===== src/rtl/decrypter.sv =====
// rtl/decrypter.sv - 78-bit ciphertext to 60-bit plaintext decrypter with multi-cycle rotate
// Optional parity comparison: define DECRYPTER_PARITY_CHECK_EN.
module decrypter #(
  parameter int ROT_STEP = 1
) (
  input  logic        Clk,
  input  logic        Rst,
  input  logic        in_valid,
  output logic        in_ready,
  input  logic [77:0] data_to_be_decrypt,
  output logic        out_valid,
  input  logic        out_ready,
  output logic [59:0] output_decrypted,
  output logic        parity_err,
  output logic        busy
);

  localparam logic [5:0] STEP = 6'(ROT_STEP);

  typedef enum logic [2:0] {IDLE, XFORM, ROT, CHECK, DONE} state_t;

  state_t      state, state_nxt;
  logic [77:0] word_q;
  logic [59:0] d_q, d_nxt;
  logic [5:0]  rot_cnt, rot_cnt_nxt;

  logic [5:0]   r6;
  logic [10:0]  r11;
  logic [59:0]  c;
  logic [1:0]   mode;
  logic [59:0]  k60;
  logic [59:0]  a60;
  logic [59:0]  xored;
  logic [59:0]  reversed;
  logic [5:0]   rot_init;
  logic [5:0]   step_amt;
  logic [119:0] rot_wide;

  assign r6   = word_q[77:72];
  assign r11  = word_q[71:61];
  assign c    = word_q[59:0];
  assign mode = r6[1:0];
  assign k60  = {r6, r11, r6, r11, r6, r11, r11[8:0]};
  assign a60  = {43'd0, r6, r11};
  assign xored = c ^ k60;

  always_comb begin
    reversed = '0;
    for (int i = 0; i < 60; i++) begin
      reversed[i] = xored[59-i];
    end
  end

  // R6 is 0..63, so a single conditional subtract gives R6 mod 60
  assign rot_init = (r6 >= 6'd60) ? (r6 - 6'd60) : r6;
  assign step_amt = (rot_cnt < STEP) ? rot_cnt : STEP;
  assign rot_wide = {d_q, d_q} >> step_amt;

  always_comb begin
    state_nxt   = state;
    d_nxt       = d_q;
    rot_cnt_nxt = rot_cnt;
    case (state)
      IDLE: begin
        if (in_valid) state_nxt = XFORM;
      end
      XFORM: begin
        case (mode)
          2'd0:    d_nxt = xored;
          2'd1:    d_nxt = xored;
          2'd2:    d_nxt = c - a60;
          default: d_nxt = reversed;
        endcase
        rot_cnt_nxt = rot_init;
        state_nxt   = (mode == 2'd1 && rot_init != 6'd0) ? ROT : CHECK;
      end
      ROT: begin
        d_nxt       = rot_wide[59:0];
        rot_cnt_nxt = rot_cnt - step_amt;
        if (rot_cnt == step_amt) state_nxt = CHECK;
      end
      CHECK: begin
        state_nxt = DONE;
      end
      DONE: begin
        if (out_ready) state_nxt = IDLE;
      end
      default: state_nxt = IDLE;
    endcase
  end

  always_ff @(posedge Clk) begin
    if (Rst) begin
      state   <= IDLE;
      d_q     <= '0;
      rot_cnt <= '0;
      word_q  <= '0;
    end else begin
      state   <= state_nxt;
      d_q     <= d_nxt;
      rot_cnt <= rot_cnt_nxt;
      if (state == IDLE && in_valid) word_q <= data_to_be_decrypt;
    end
  end

`ifdef DECRYPTER_PARITY_CHECK_EN
  logic parity_err_reg;

  always_ff @(posedge Clk) begin
    if (Rst) begin
      parity_err_reg <= 1'b0;
    end else if (state == CHECK) begin
      parity_err_reg <= (^d_q) != word_q[60];
    end
  end

  assign parity_err = parity_err_reg & (state == DONE);
`else
  // The P bit only feeds the comparison, which is not built here
  logic unused_parity_bit;
  assign unused_parity_bit = word_q[60];
  assign parity_err        = 1'b0;
`endif

  assign in_ready         = (state == IDLE);
  assign busy             = (state != IDLE);
  assign out_valid        = (state == DONE);
  assign output_decrypted = d_q;

endmodule

===== config.mk =====
export PLATFORM = asap7
export DESIGN_NAME = decrypter
export DESIGN_NICKNAME = d
export VERILOG_FILES = /design/src/rtl/decrypter.sv
export SDC_FILE = /design/constraint.sdc
export NUM_CORES = 1
export LEC_CHECK = 0
export BUFFER_PORTS_ARGS = -buffer_cell BUFx3_ASAP7_75t_R
export CAP_MARGIN = 20
export CORE_ASPECT_RATIO = 1.4
export CORE_MARGIN = 0.5
export CORE_UTILIZATION = 31
export CORNER = WC
export DETAILED_ROUTE_END_ITERATION = 12
export PLACE_DENSITY = 0.5
export SLEW_MARGIN = 5
export SYNTH_ARGS = -nofsm -noshare
export SYNTH_HDL_FRONTEND = slang
export SYNTH_SLANG_ARGS = --single-unit

===== constraint.sdc =====
# times in ps, capacitances in fF
create_clock -name Clk -period 1750 [get_ports Clk]
set_input_delay 350 -clock Clk [delete_from_list [all_inputs] [get_ports Clk]]
set_output_delay 350 -clock Clk [all_outputs]
set_load 2 [all_outputs]

; ---- Yosys cells after proc, flatten, opt, wreduce, memory -nomap -nowiden
; Index checks and enable logic that the tools add are counted.
[totals]
regBits = 147
output_inout_bits = 64
wordCells = 40
[op_classes]
n_mux = 10
n_bitwise = 1
n_addsub = 3
n_shift = 1
n_lt_le_gt_ge = 2
n_eq_ne = 10
n_reduce_logical = 9
[ops]
columns = op, n
row1 = case mux 60 bit (2 select lines), 2
row2 = >> shifter 120 x 6 -> 60 bit, 1
row3 = subtractor 60 x 17 -> 60 bit, 1
row4 = bitwise XOR 60 bit, 1
row5 = case mux 3 bit (5 select lines), 1
row6 = two-way mux 6 bit, 2
row7 = case mux 6 bit (2 select lines), 1
row8 = two-way mux 3 bit, 3
row9 = == test 3 x 2 -> 1 bit (second input constant), 2
row10 = == test 6 bit, 1
row11 = greater-or-equal comparator 6 bit (second input constant), 1
row12 = < comparator 6 x 1 -> 1 bit (second input constant), 1
row13 = nonzero test 6 bit, 1
row14 = subtractor 6 bit, 1
row15 = subtractor 6 bit (second input constant), 1
row16 = != test 2 bit (second input constant), 2
row17 = == test 3 x 1 -> 1 bit (second input constant), 1
row18 = == test 3 bit (second input constant), 1
row19 = zero test 3 bit, 1
row20 = AND reduction 3 bit, 1
row21 = nonzero test 3 bit, 1
row22 = == test 2 x 1 -> 1 bit (second input constant), 1
row23 = == test 2 bit (second input constant), 1
row24 = logical AND 1 bit, 2
row25 = other kinds (5), 5

; ---- Depth between registers and ports, before layout
; Gate-level depths: netlist of run 1.
[logic_depth]
word_depth = 6
depth_mapped = 14

; ---- Worst setup path before layout of run 1
; OpenSTA, ideal clock, no wires.
[synth_path]
path_type = flip-flop to flip-flop
startpoint = register word_q[61]
endpoint = register d_q[36], in the netlist output_decrypted[36]
stages_incl_launch_ff = 15
n_path_buf = 2
t_arrival_ps = 663.7
setup_time_ps = 8.5
slack_ps = 1077.9
cell_sequence = DFFHQNx1 BUFx2 INVx1 AND2x2 FAx1 MAJx2 MAJx2 AO21x1 AND5x1 NOR2x1 AND5x1 XNOR2x2 AO221x1 OA211x2 BUFx2
[synth_between]
elab_chain_len = 3
[synth_lines]
columns = item, line
row1 = start: declaration, 23  ; logic [77:0] word_q;
row2 = start signal: assignment, 102  ; if (state == IDLE && in_valid) word_q <= data_to_be_decrypt;
row3 = subtractor 60 x 17 -> 60 bit, 71  ; 2'd2: d_nxt = c - a60;
row4 = case mux 60 bit (2 select lines), 68  ; case (mode)
row5 = case mux 60 bit (2 select lines), 63  ; case (state)
row6 = end signal: assignment, 100  ; d_q <= d_nxt;
row7 = end: declaration, 24  ; logic [59:0] d_q, d_nxt;
; Every way passes these cells.
; A chain may end at the register's enable or synchronous reset.

; ---- Final worst setup path of run 1
[layout_path]
startpoint = register state[2]
endpoint = output busy
[layout_between]
elab_chain_len = 1
[layout_lines]
columns = item, line
row1 = start: declaration, 22  ; state_t state, state_nxt;
row2 = start signal: assignment, 99  ; state <= state_nxt;
row3 = nonzero test 3 bit, 126  ; assign busy = (state != IDLE);
row4 = end: declaration, 15  ; output logic busy
; Every way passes these cells.

==> impl_metrics.tcl, run 1 <==
set metrics [dict create \
    clk_pin_slew_worst_paths_ps 19 \
    path_buf_inv 3 \
    fin_crit_sh 0.475 \
    powerDensity_nw_per_um2 4190 \
    ctsHoldBuffers 0 \
    hold_path.class "flop to flop" \
    grt_pass1_wl_mm 6.96 \
    clock_latency_ps 118 \
    critPathSlowestCell "DFFHQNx1" \
    drt_iter0_drc 439 \
    layout_common_cells "BUFx3, DFFHQNx1, OA211x2, AO21x1, INVx1" \
    synth_area_per_cell_um2 0.120 \
    stdcell_count 1494 \
    tns_ps 0 \
    ioPinCount 146 \
    critPathLaunchType "flop" \
    ys_seq_area_frac 0.265 \
    cts_tree "done" \
    dp.cells 1462 \
    core_um2 512 \
    cp_data_required_time_ps 1400 \
    max_stage_delay_ps 113 \
    io_buffers 143 \
    vias_per_cell 8.35 \
    max_slew_margin 0.106 \
    finalMaxSlewViolations 0 \
    max_cap_viol_count 0 \
    cp_data_arrival_time_ps 481 \
    die_w_um 20.3 \
    critPathKind "flop to output port" \
    nFillCells 2552 \
    yosysUniqueCellTypes 38 \
    placed_area_um2 163 \
    worst_slew_pin_slew_ps 286 \
    vias 12500 \
    yosysWarnings 1 \
    path_cells "AND3x1 -> BUFx2 -> INVx1 -> BUFx3" \
    wl_per_cell_um 3.27 \
    layout-drive-gt1-share 0.404 \
    worstPathMaxFanout 36 \
    async_flop_share 0 \
    final_hold_viol_count 0 \
    cp-end-kind "output port" \
    post-route-min-period_ps 831 \
    first_pass_iters 4 \
    max_freq_mhz 1200 \
    grt_overflow 0 \
    synth_top_area_cell "DFFHQNx1" \
    cts.sinks 146 \
    htreeDepth 4 \
    rsz0062_at_grt "no" \
    p_leak_nw 2080 \
    place.gp.congestion 0.621 \
    crit_family "buffers and inverters" \
    synth_area_um2 161 \
    cts_setup_buffers 0 \
    cts_root_buf "BUFx8" \
    start_util 0.314 \
    regArea_um2 42.6 \
    rows 99 \
    cts.repair.resized 0 \
    die_h_um 28.0 \
    ant_nets 0 \
    drt-total-wl_mm 4.88 \
    diodes 0 \
    multi_input_area_um2 95.7 \
    synth_top_cell_area_share 0.265 \
    yosys-top-cells-area "DFFHQNx1, BUFx2, OA211x2, AO21x1, XOR2x2" \
    clk_path_buf_depth 2 \
    ys_seq_elements 146 \
    drc_errors 0 \
    skew_ps 10.7 \
    grt_max_degree 76 \
    grt.total_usage 0.102 \
    nets 1366 \
    syn_nets 1427 \
    ys.flop_type "DFFHQNx1" \
    first_global_vias 11000 \
    die_area_um2 566 \
    setup_viol 0 \
    postLayoutCellArea_um2 172 \
    area_growth_pct 6.85 \
    dp_hpwl_mm 3.72 \
    ir_worst_vdd_v 0.00114 \
    status "finished clean" \
    cts_buffers 17 \
    synthCells 1344 \
]
[stage by stage]
| stage | power (mW) | setup slack, ps | hold slack, ps | util |
|---|---|---|---|---|
| 2_1_floorplan | 0.541 | 1078 | 87.5 | - |
| 3_3_place_gp | 0.597 | 843 | 90.2 | 0.318 |
| 3_5_place_dp | 0.598 | 845 | 91.1 | 0.318 |
| 4_1_cts | 0.718 | 901 | 92.6 | 0.335 |
| 5_1_grt | 0.743 | 887 | 95.0 | 0.335 |
| 6_report | 0.721 | 919 | 91.7 | 0.335 |
[final timing paths]
kind              slack [ps]                    start                           endpoint  cells after the start
setup reg to reg         986  word_q[62]$_SDFFE_PP0P_  output_decrypted[46]$_SDFFE_PP0P_                     11
setup / recovery         919    state[2]$_SDFFE_PP0P_                               busy                      4
hold reg to reg           92  rot_cnt[0]$_SDFFE_PP0P_            rot_cnt[0]$_SDFFE_PP0P_                      1
hold / removal            92  rot_cnt[0]$_SDFFE_PP0P_            rot_cnt[0]$_SDFFE_PP0P_                      1
[Yosys cell counts (all sizes together) (45+ instances only)]
library cell,number
AND2,49
BUF,236
OA211,127
AND3,45
INV,119
DFFHQN,146
XNOR2,58
AO21,121
NAND2,89
AO221,58
AND4,46
XOR2,62
[kinds of logic after synthesis]
kind of cell             count (synthesis)  share of synthesized area
AND/OR/NAND/NOR                        295                      0.170
flip-flops                             146                      0.265
adder cells (fa/ha/maj)                  4                    0.00372
XOR/XNOR                               120                      0.120
AO/OA/AOI/OAI                          423                      0.301
other                                    1                   0.000272
buffers and inverters                  355                      0.140
[cell type report]
type                            count  share of cell area
Multi-Input combinational cell    842               0.557
Sequential cell                   146               0.248
Timing Repair Buffer              156              0.0791
Clock buffer                       28              0.0497
Tap cell                          198              0.0336
Inverter                          119              0.0304
Clock inverter                      4             0.00212
Tie cell                            1            0.000254
[routing by layer]
layer  track usage  vias to the layer above  wire, um
M1               -                     4574         -
M2           0.231                     6965      1910
M3           0.209                      798      2440
M4          0.0289                      133       382
M5          0.0287                        2       149
M6               0                        0         1
M7               0                        -         0
[power breakdown]
| group | internal (mW) | switching, mW | total, mW | leakage [nW] |
|---|---|---|---|---|
| clock | 0.0836 | 0.0370 | 0.121 | 193 |
| combinational | 0.219 | 0.208 | 0.429 | 1490 |
| sequential | 0.130 | 0.0408 | 0.171 | 400 |
[flip-flops by register name (all words and copies together) (netlist names)]
signal            cells
rot_cnt               6
output_decrypted     60
state                 3
word_q               77
Note: power is estimated with default switching activity, not from simulation.
==> run 2: changes to the inputs <==
- PLACE_DENSITY: 0.5 -> 0.51
- clock period: 1750 -> 680 ps (I/O delays scaled with it)
==> run 2 against run 1 <==
  * Count of clock-buffer cells in the layout fell by 3
  * First-iteration DRC count fell by 1.1%
  * Wire length rose by 1.7%
  * Cell count rose by 4.6%
  * Total power rose to 2.6 times the previous value
  * Clock skew fell by 1.5 ps
  * Die area did not move
  * Setup slack got worse by 900 ps
  * Non-clock buffer count rose by 68
  * Design area rose by 2.5%
  * Critical path type is now flop to flop
  * Largest power group unchanged
  * Highest routed layer is now M5
==> impl_metrics.tcl, run 2 (synthesized netlist as in run 1, its figures left out) <==
set metrics [dict create \
    p_leak_nw 2150 \
    ioPinCount 146 \
    layout_common_cells "BUFx3, DFFHQNx1, OA211x2, AO21x1, INVx1" \
    p_switching_mw 0.745 \
    status "finished clean" \
    powerDensity_nw_per_um2 10500 \
    fin_crit_sh 0.975 \
    multi_input_area_um2 95.8 \
    vias 12800 \
    critPathSlowestCell "DFFHQNx1" \
    fin_util 0.344 \
    hold_path.class "input pin to flop" \
    cts_tree "done" \
    first_pass_iters 5 \
    start_util 0.314 \
    drc_errors 0 \
    clk_pin_slew_worst_paths_ps 20 \
    critPathKind "flop to flop" \
    worstPathMaxFanout 5 \
    nFillCells 2558 \
    cp_data_arrival_time_ps 766 \
    grt_max_degree 75 \
    clk_path_buf_depth 2 \
    die_area_um2 566 \
    place.gp.congestion 0.628 \
    wl_per_cell_um 3.18 \
    nets 1434 \
    rsz0062_at_grt "no" \
    first_global_vias 11100 \
    ir_worst_vdd_v 0.00372 \
    ant_nets 0 \
    diodes 0 \
    critPathLaunchType "flop" \
    skew_ps 9.26 \
    layout-drive-gt1-share 0.434 \
    max_slew_margin 0.220 \
    dp_hpwl_mm 3.91 \
    cts_root_buf "BUFx8" \
    seq_power_share 0.213 \
    ctsHoldBuffers 0 \
    internal_power_mw 1.11 \
    htreeDepth 4 \
    largest_reg_flops 77 \
    tns_ps 0 \
    cp_data_required_time_ps 784 \
    max_cap_viol_count 0 \
    setup_viol 0 \
    vias_per_cell 8.19 \
    drt_iter0_drc 434 \
    switching_share 0.402 \
    regArea_um2 42.6 \
    core_um2 512 \
    max_stage_delay_ps 79 \
    area_growth_pct 9.48 \
    drt-total-wl_mm 4.96 \
    crit_family "simple AND/OR/NAND/NOR gates" \
    cts.sinks 146 \
    worst_slew_pin_slew_ps 250 \
    grt_overflow 0 \
    clock_latency_ps 116 \
    io_buffers 143 \
    grt.total_usage 0.103 \
    cp-end-kind "flop" \
    largest_register "word_q" \
    rows 99 \
    max_freq_mhz 1510 \
    post-route-min-period_ps 663 \
    final_hold_viol_count 0 \
    die_h_um 28.0 \
    finalMaxSlewViolations 0 \
    path_buf_inv 1 \
    cts_buffers 17 \
    path_cells "INVx1 -> AND2x2 -> FAx1 -> MAJx2 -> MAJx2 -> AO21x2 -> AND5x1 -> NOR2x1 -> AND5x1 -> XNOR2x2 -> AO221x1 -> OA211x2" \
    comb_power_share 0.638 \
    p_clk_frac 0.149 \
    grt_pass1_wl_mm 7.02 \
    die_w_um 20.3 \
    final_common_cell "BUFx3" \
]
## run 2: worst register-to-register path, stage delays in order, from the launching register on
cell and delay (ps):
DFFHQNx1 79, INVx1 24, AND2x2 35, FAx1 35, MAJx2 54, MAJx2 50
AO21x2 54, AND5x1 47, NOR2x1 39, AND5x1 71, XNOR2x2 60, AO221x1 45
OA211x2 57
## run 2: repair_timing
action,in CTS,in global routing
endpoints found under the setup margin,0,7
resized for setup,0,1
setup buffers,0,1
endpoints found under the hold margin,0,0
## run 2: metrics by stage
step                      area (um2)  cells  worst slack [ps]  hold slack [ps]  power (mW)
final                            176   1562              17.1             60.6        1.85
after global routing             176   1562              7.86             56.1        1.91
after CTS                        176   1561              6.03             54.9        1.85
after detailed placement         168   1529              16.5             92.0        1.57
after global placement           168   1529              15.5             91.2        1.57
after floorplan                  161   1344              7.85             87.5        1.39
## run 2: cell type report
class / instances / share of cell area
Timing Repair Buffer: 224 / 0.107
Clock buffer: 25 / 0.0408
Tie cell: 1 / 0.000248
Clock inverter: 7 / 0.00364
Multi-Input combinational cell: 842 / 0.544
Sequential cell: 146 / 0.242
Tap cell: 198 / 0.0328
Inverter: 119 / 0.0297
## run 2: per-layer routing
layer,vias up,GRT usage,wire (um)
M1,4711,-,-
M2,7062,0.230,1880
M3,890,0.215,2490
M4,125,0.0262,427
M5,0,0.0290,167
M6,0,0,0
M7,-,0,0
## run 2: final timing paths
check                           from                                end  slack, ps  depth (start not counted)
max          word_q[61]$_SDFFE_PP0P_  output_decrypted[36]$_SDFFE_PP0P_         17                         12
min                        out_ready              state[2]$_SDFFE_PP0P_         61                          3
max reg2reg  word_q[61]$_SDFFE_PP0P_  output_decrypted[36]$_SDFFE_PP0P_         17                         12
min reg2reg  rot_cnt[0]$_SDFFE_PP0P_            rot_cnt[0]$_SDFFE_PP0P_         93                          1
## run 2: power by group through the flow
stage	Sequential [mW]	Combinational (mW)	Clock, mW
floorplan	0.384	1.01	0
global placement	0.402	1.17	0
detailed placement	0.402	1.17	0
CTS	0.395	1.17	0.279
global route	0.401	1.23	0.286
finish	0.396	1.18	0.276
==> run 3: changes to the inputs <==
- CORE_UTILIZATION: 31 -> 29
- PLACE_DENSITY: 0.51 -> 0.49
==> run 3 against run 2 <==
  * Combinational power is essentially flat
  * Count of clock-buffer cells in the layout increased by 1
  * Design area is essentially flat
  * Critical path depth stayed put
  * Sequential power about the same
  * Critical path type unchanged
  * Largest power group unchanged
==> impl_metrics.tcl, run 3 (synthesized netlist as in run 1, its figures left out) <==
set metrics [dict create \
    final_common_cell "BUFx3" \
    p_clk_frac 0.151 \
    ant_nets 0 \
    nets 1434 \
    critPathLaunchType "flop" \
    wl_per_cell_um 3.21 \
    skew_ps 15.4 \
    switching_share 0.400 \
    worst_slew_pin_slew_ps 239 \
    setup_slack_ps 25.0 \
    finalMaxSlewViolations 0 \
    first_pass_iters 4 \
    largest_register "word_q" \
    io_buffers 143 \
    grt_pass1_wl_mm 7.14 \
    clock_latency_ps 121 \
    grt_max_degree 75 \
    diodes 0 \
    largest_reg_flops 77 \
    tns_ps 0 \
    layout-drive-gt1-share 0.433 \
    clk_path_buf_depth 2 \
    status "finished clean" \
    layout_common_cells "BUFx3, DFFHQNx1, OA211x2, AO21x1, INVx1" \
    cts_buffers 17 \
    fin_crit_sh 0.963 \
    m2_usage 0.222 \
    critPathKind "flop to flop" \
    grt_util_m3 0.204 \
    setup_viol 0 \
    cts_tree "done" \
    drt-total-wl_mm 5.03 \
    place.gp.congestion 0.613 \
    drc_errors 0 \
    area_growth_pct 9.59 \
    grt_use_m4 0.0234 \
    htreeDepth 4 \
    drt-m2-wl_mm 1.94 \
    grt.total_usage 0.0990 \
    grt_overflow 0 \
    worstPathMaxFanout 4 \
    postLayoutCellArea_um2 176 \
    m3_length_mm 2.49 \
    start_util 0.292 \
    hold_path.class "input pin to flop" \
    seq_power_share 0.214 \
    vias_per_cell 8.16 \
    die_area_um2 603 \
    max_cap_viol_count 0 \
    cts.sinks 146 \
    cp_data_required_time_ps 782 \
    rows 103 \
    cts_root_buf "BUFx8" \
    post-place-ws_ps 22.5 \
    ir_worst_vdd_v 0.00295 \
    core_um2 551 \
    clk_pin_slew_worst_paths_ps 20 \
    placed_area_um2 168 \
    dp_hpwl_mm 3.99 \
    drt_iter0_drc 428 \
    final_hold_viol_count 0 \
    wl_m4_um 394 \
    post-route-min-period_ps 655 \
    cp_data_arrival_time_ps 757 \
    die_w_um 20.9 \
    die_h_um 28.9 \
    first_global_vias 11200 \
    vias 12800 \
    p_leak_nw 2140 \
    max_slew_margin 0.254 \
    ioPinCount 146 \
    max_freq_mhz 1530 \
    internal_power_mw 1.11 \
    cp-end-kind "flop" \
    grt.busiest_layer "M2" \
    comb_power_share 0.635 \
    powerDensity_nw_per_um2 10500 \
    p_switching_mw 0.741 \
    rsz0062_at_grt "no" \
]
## run 3: power groups by stage
stage / Combinational [mW] / Clock (mW) / Sequential, mW
floorplan: 1.01 / 0 / 0.384
global placement: 1.16 / 0 / 0.402
detailed placement: 1.17 / 0 / 0.402
CTS: 1.17 / 0.282 / 0.396
global route: 1.22 / 0.288 / 0.401
finish: 1.18 / 0.279 / 0.396
## run 3: layer usage
| layer | up-vias | share of wire |
|---|---|---|
| M6 | 0 | 0 |
| M5 | 0 | 0.041 |
| M4 | 138 | 0.078 |
| M1 | 4710 | - |
| M3 | 817 | 0.49 |
| M7 | - | 0 |
| M2 | 7137 | 0.39 |
## run 3: path summary, 6_finish.rpt
| path | cells past startpoint | startpoint | end | slack [ps] |
|---|---|---|---|---|
| max | 12 | word_q[61]$_SDFFE_PP0P_ | output_decrypted[36]$_SDFFE_PP0P_ | 25 |
| min | 3 | out_ready | state[2]$_SDFFE_PP0P_ | 61 |
| max reg2reg | 12 | word_q[61]$_SDFFE_PP0P_ | output_decrypted[36]$_SDFFE_PP0P_ | 25 |
| min reg2reg | 1 | rot_cnt[0]$_SDFFE_PP0P_ | rot_cnt[0]$_SDFFE_PP0P_ | 95 |
## run 3: per-stage QoR
| stage | total power, mW | util | hold WS [ps] | cells |
|---|---|---|---|---|
| 2_1_floorplan | 1.39 | - | 87.5 | 1344 |
| 3_3_place_gp | 1.57 | 0.305 | 90.5 | 1537 |
| 3_5_place_dp | 1.57 | 0.305 | 93.3 | 1537 |
| 4_1_cts | 1.85 | 0.320 | 53.8 | 1567 |
| 5_1_grt | 1.91 | 0.320 | 55.3 | 1568 |
| 6_report | 1.85 | 0.320 | 61.4 | 1568 |
## run 3: area by class of cell
class | instances | area, um2
flip-flops and latches | 146 | 42.6
clock buffers | 26 | 7.49
tie cells | 1 | 0.0437
fillers | 2655 | 375
inverters | 119 | 5.23
multi-input cells | 842 | 95.8
repair buffers | 224 | 18.8
well taps | 206 | 6.01
clock inverters | 4 | 0.321
## run 3: worst max-delay path: stages, from the launching register on
cell,delay [ps]
DFFHQNx1,80
INVx1,24
AND2x2,35
FAx1,37
MAJx2,55
MAJx2,49
AO21x1,53
AND5x1,53
NOR2x2,28
AND5x1,65
XNOR2x2,58
AO221x1,44
OA211x2,57
## run 3: repair_timing
| action | in CTS | in global routing |
|---|---|---|
| hold buffers | 0 | 0 |
| setup endpoints to repair | 0 | 3 |
| resized for setup | 0 | 1 |
| setup buffers | 0 | 1 |
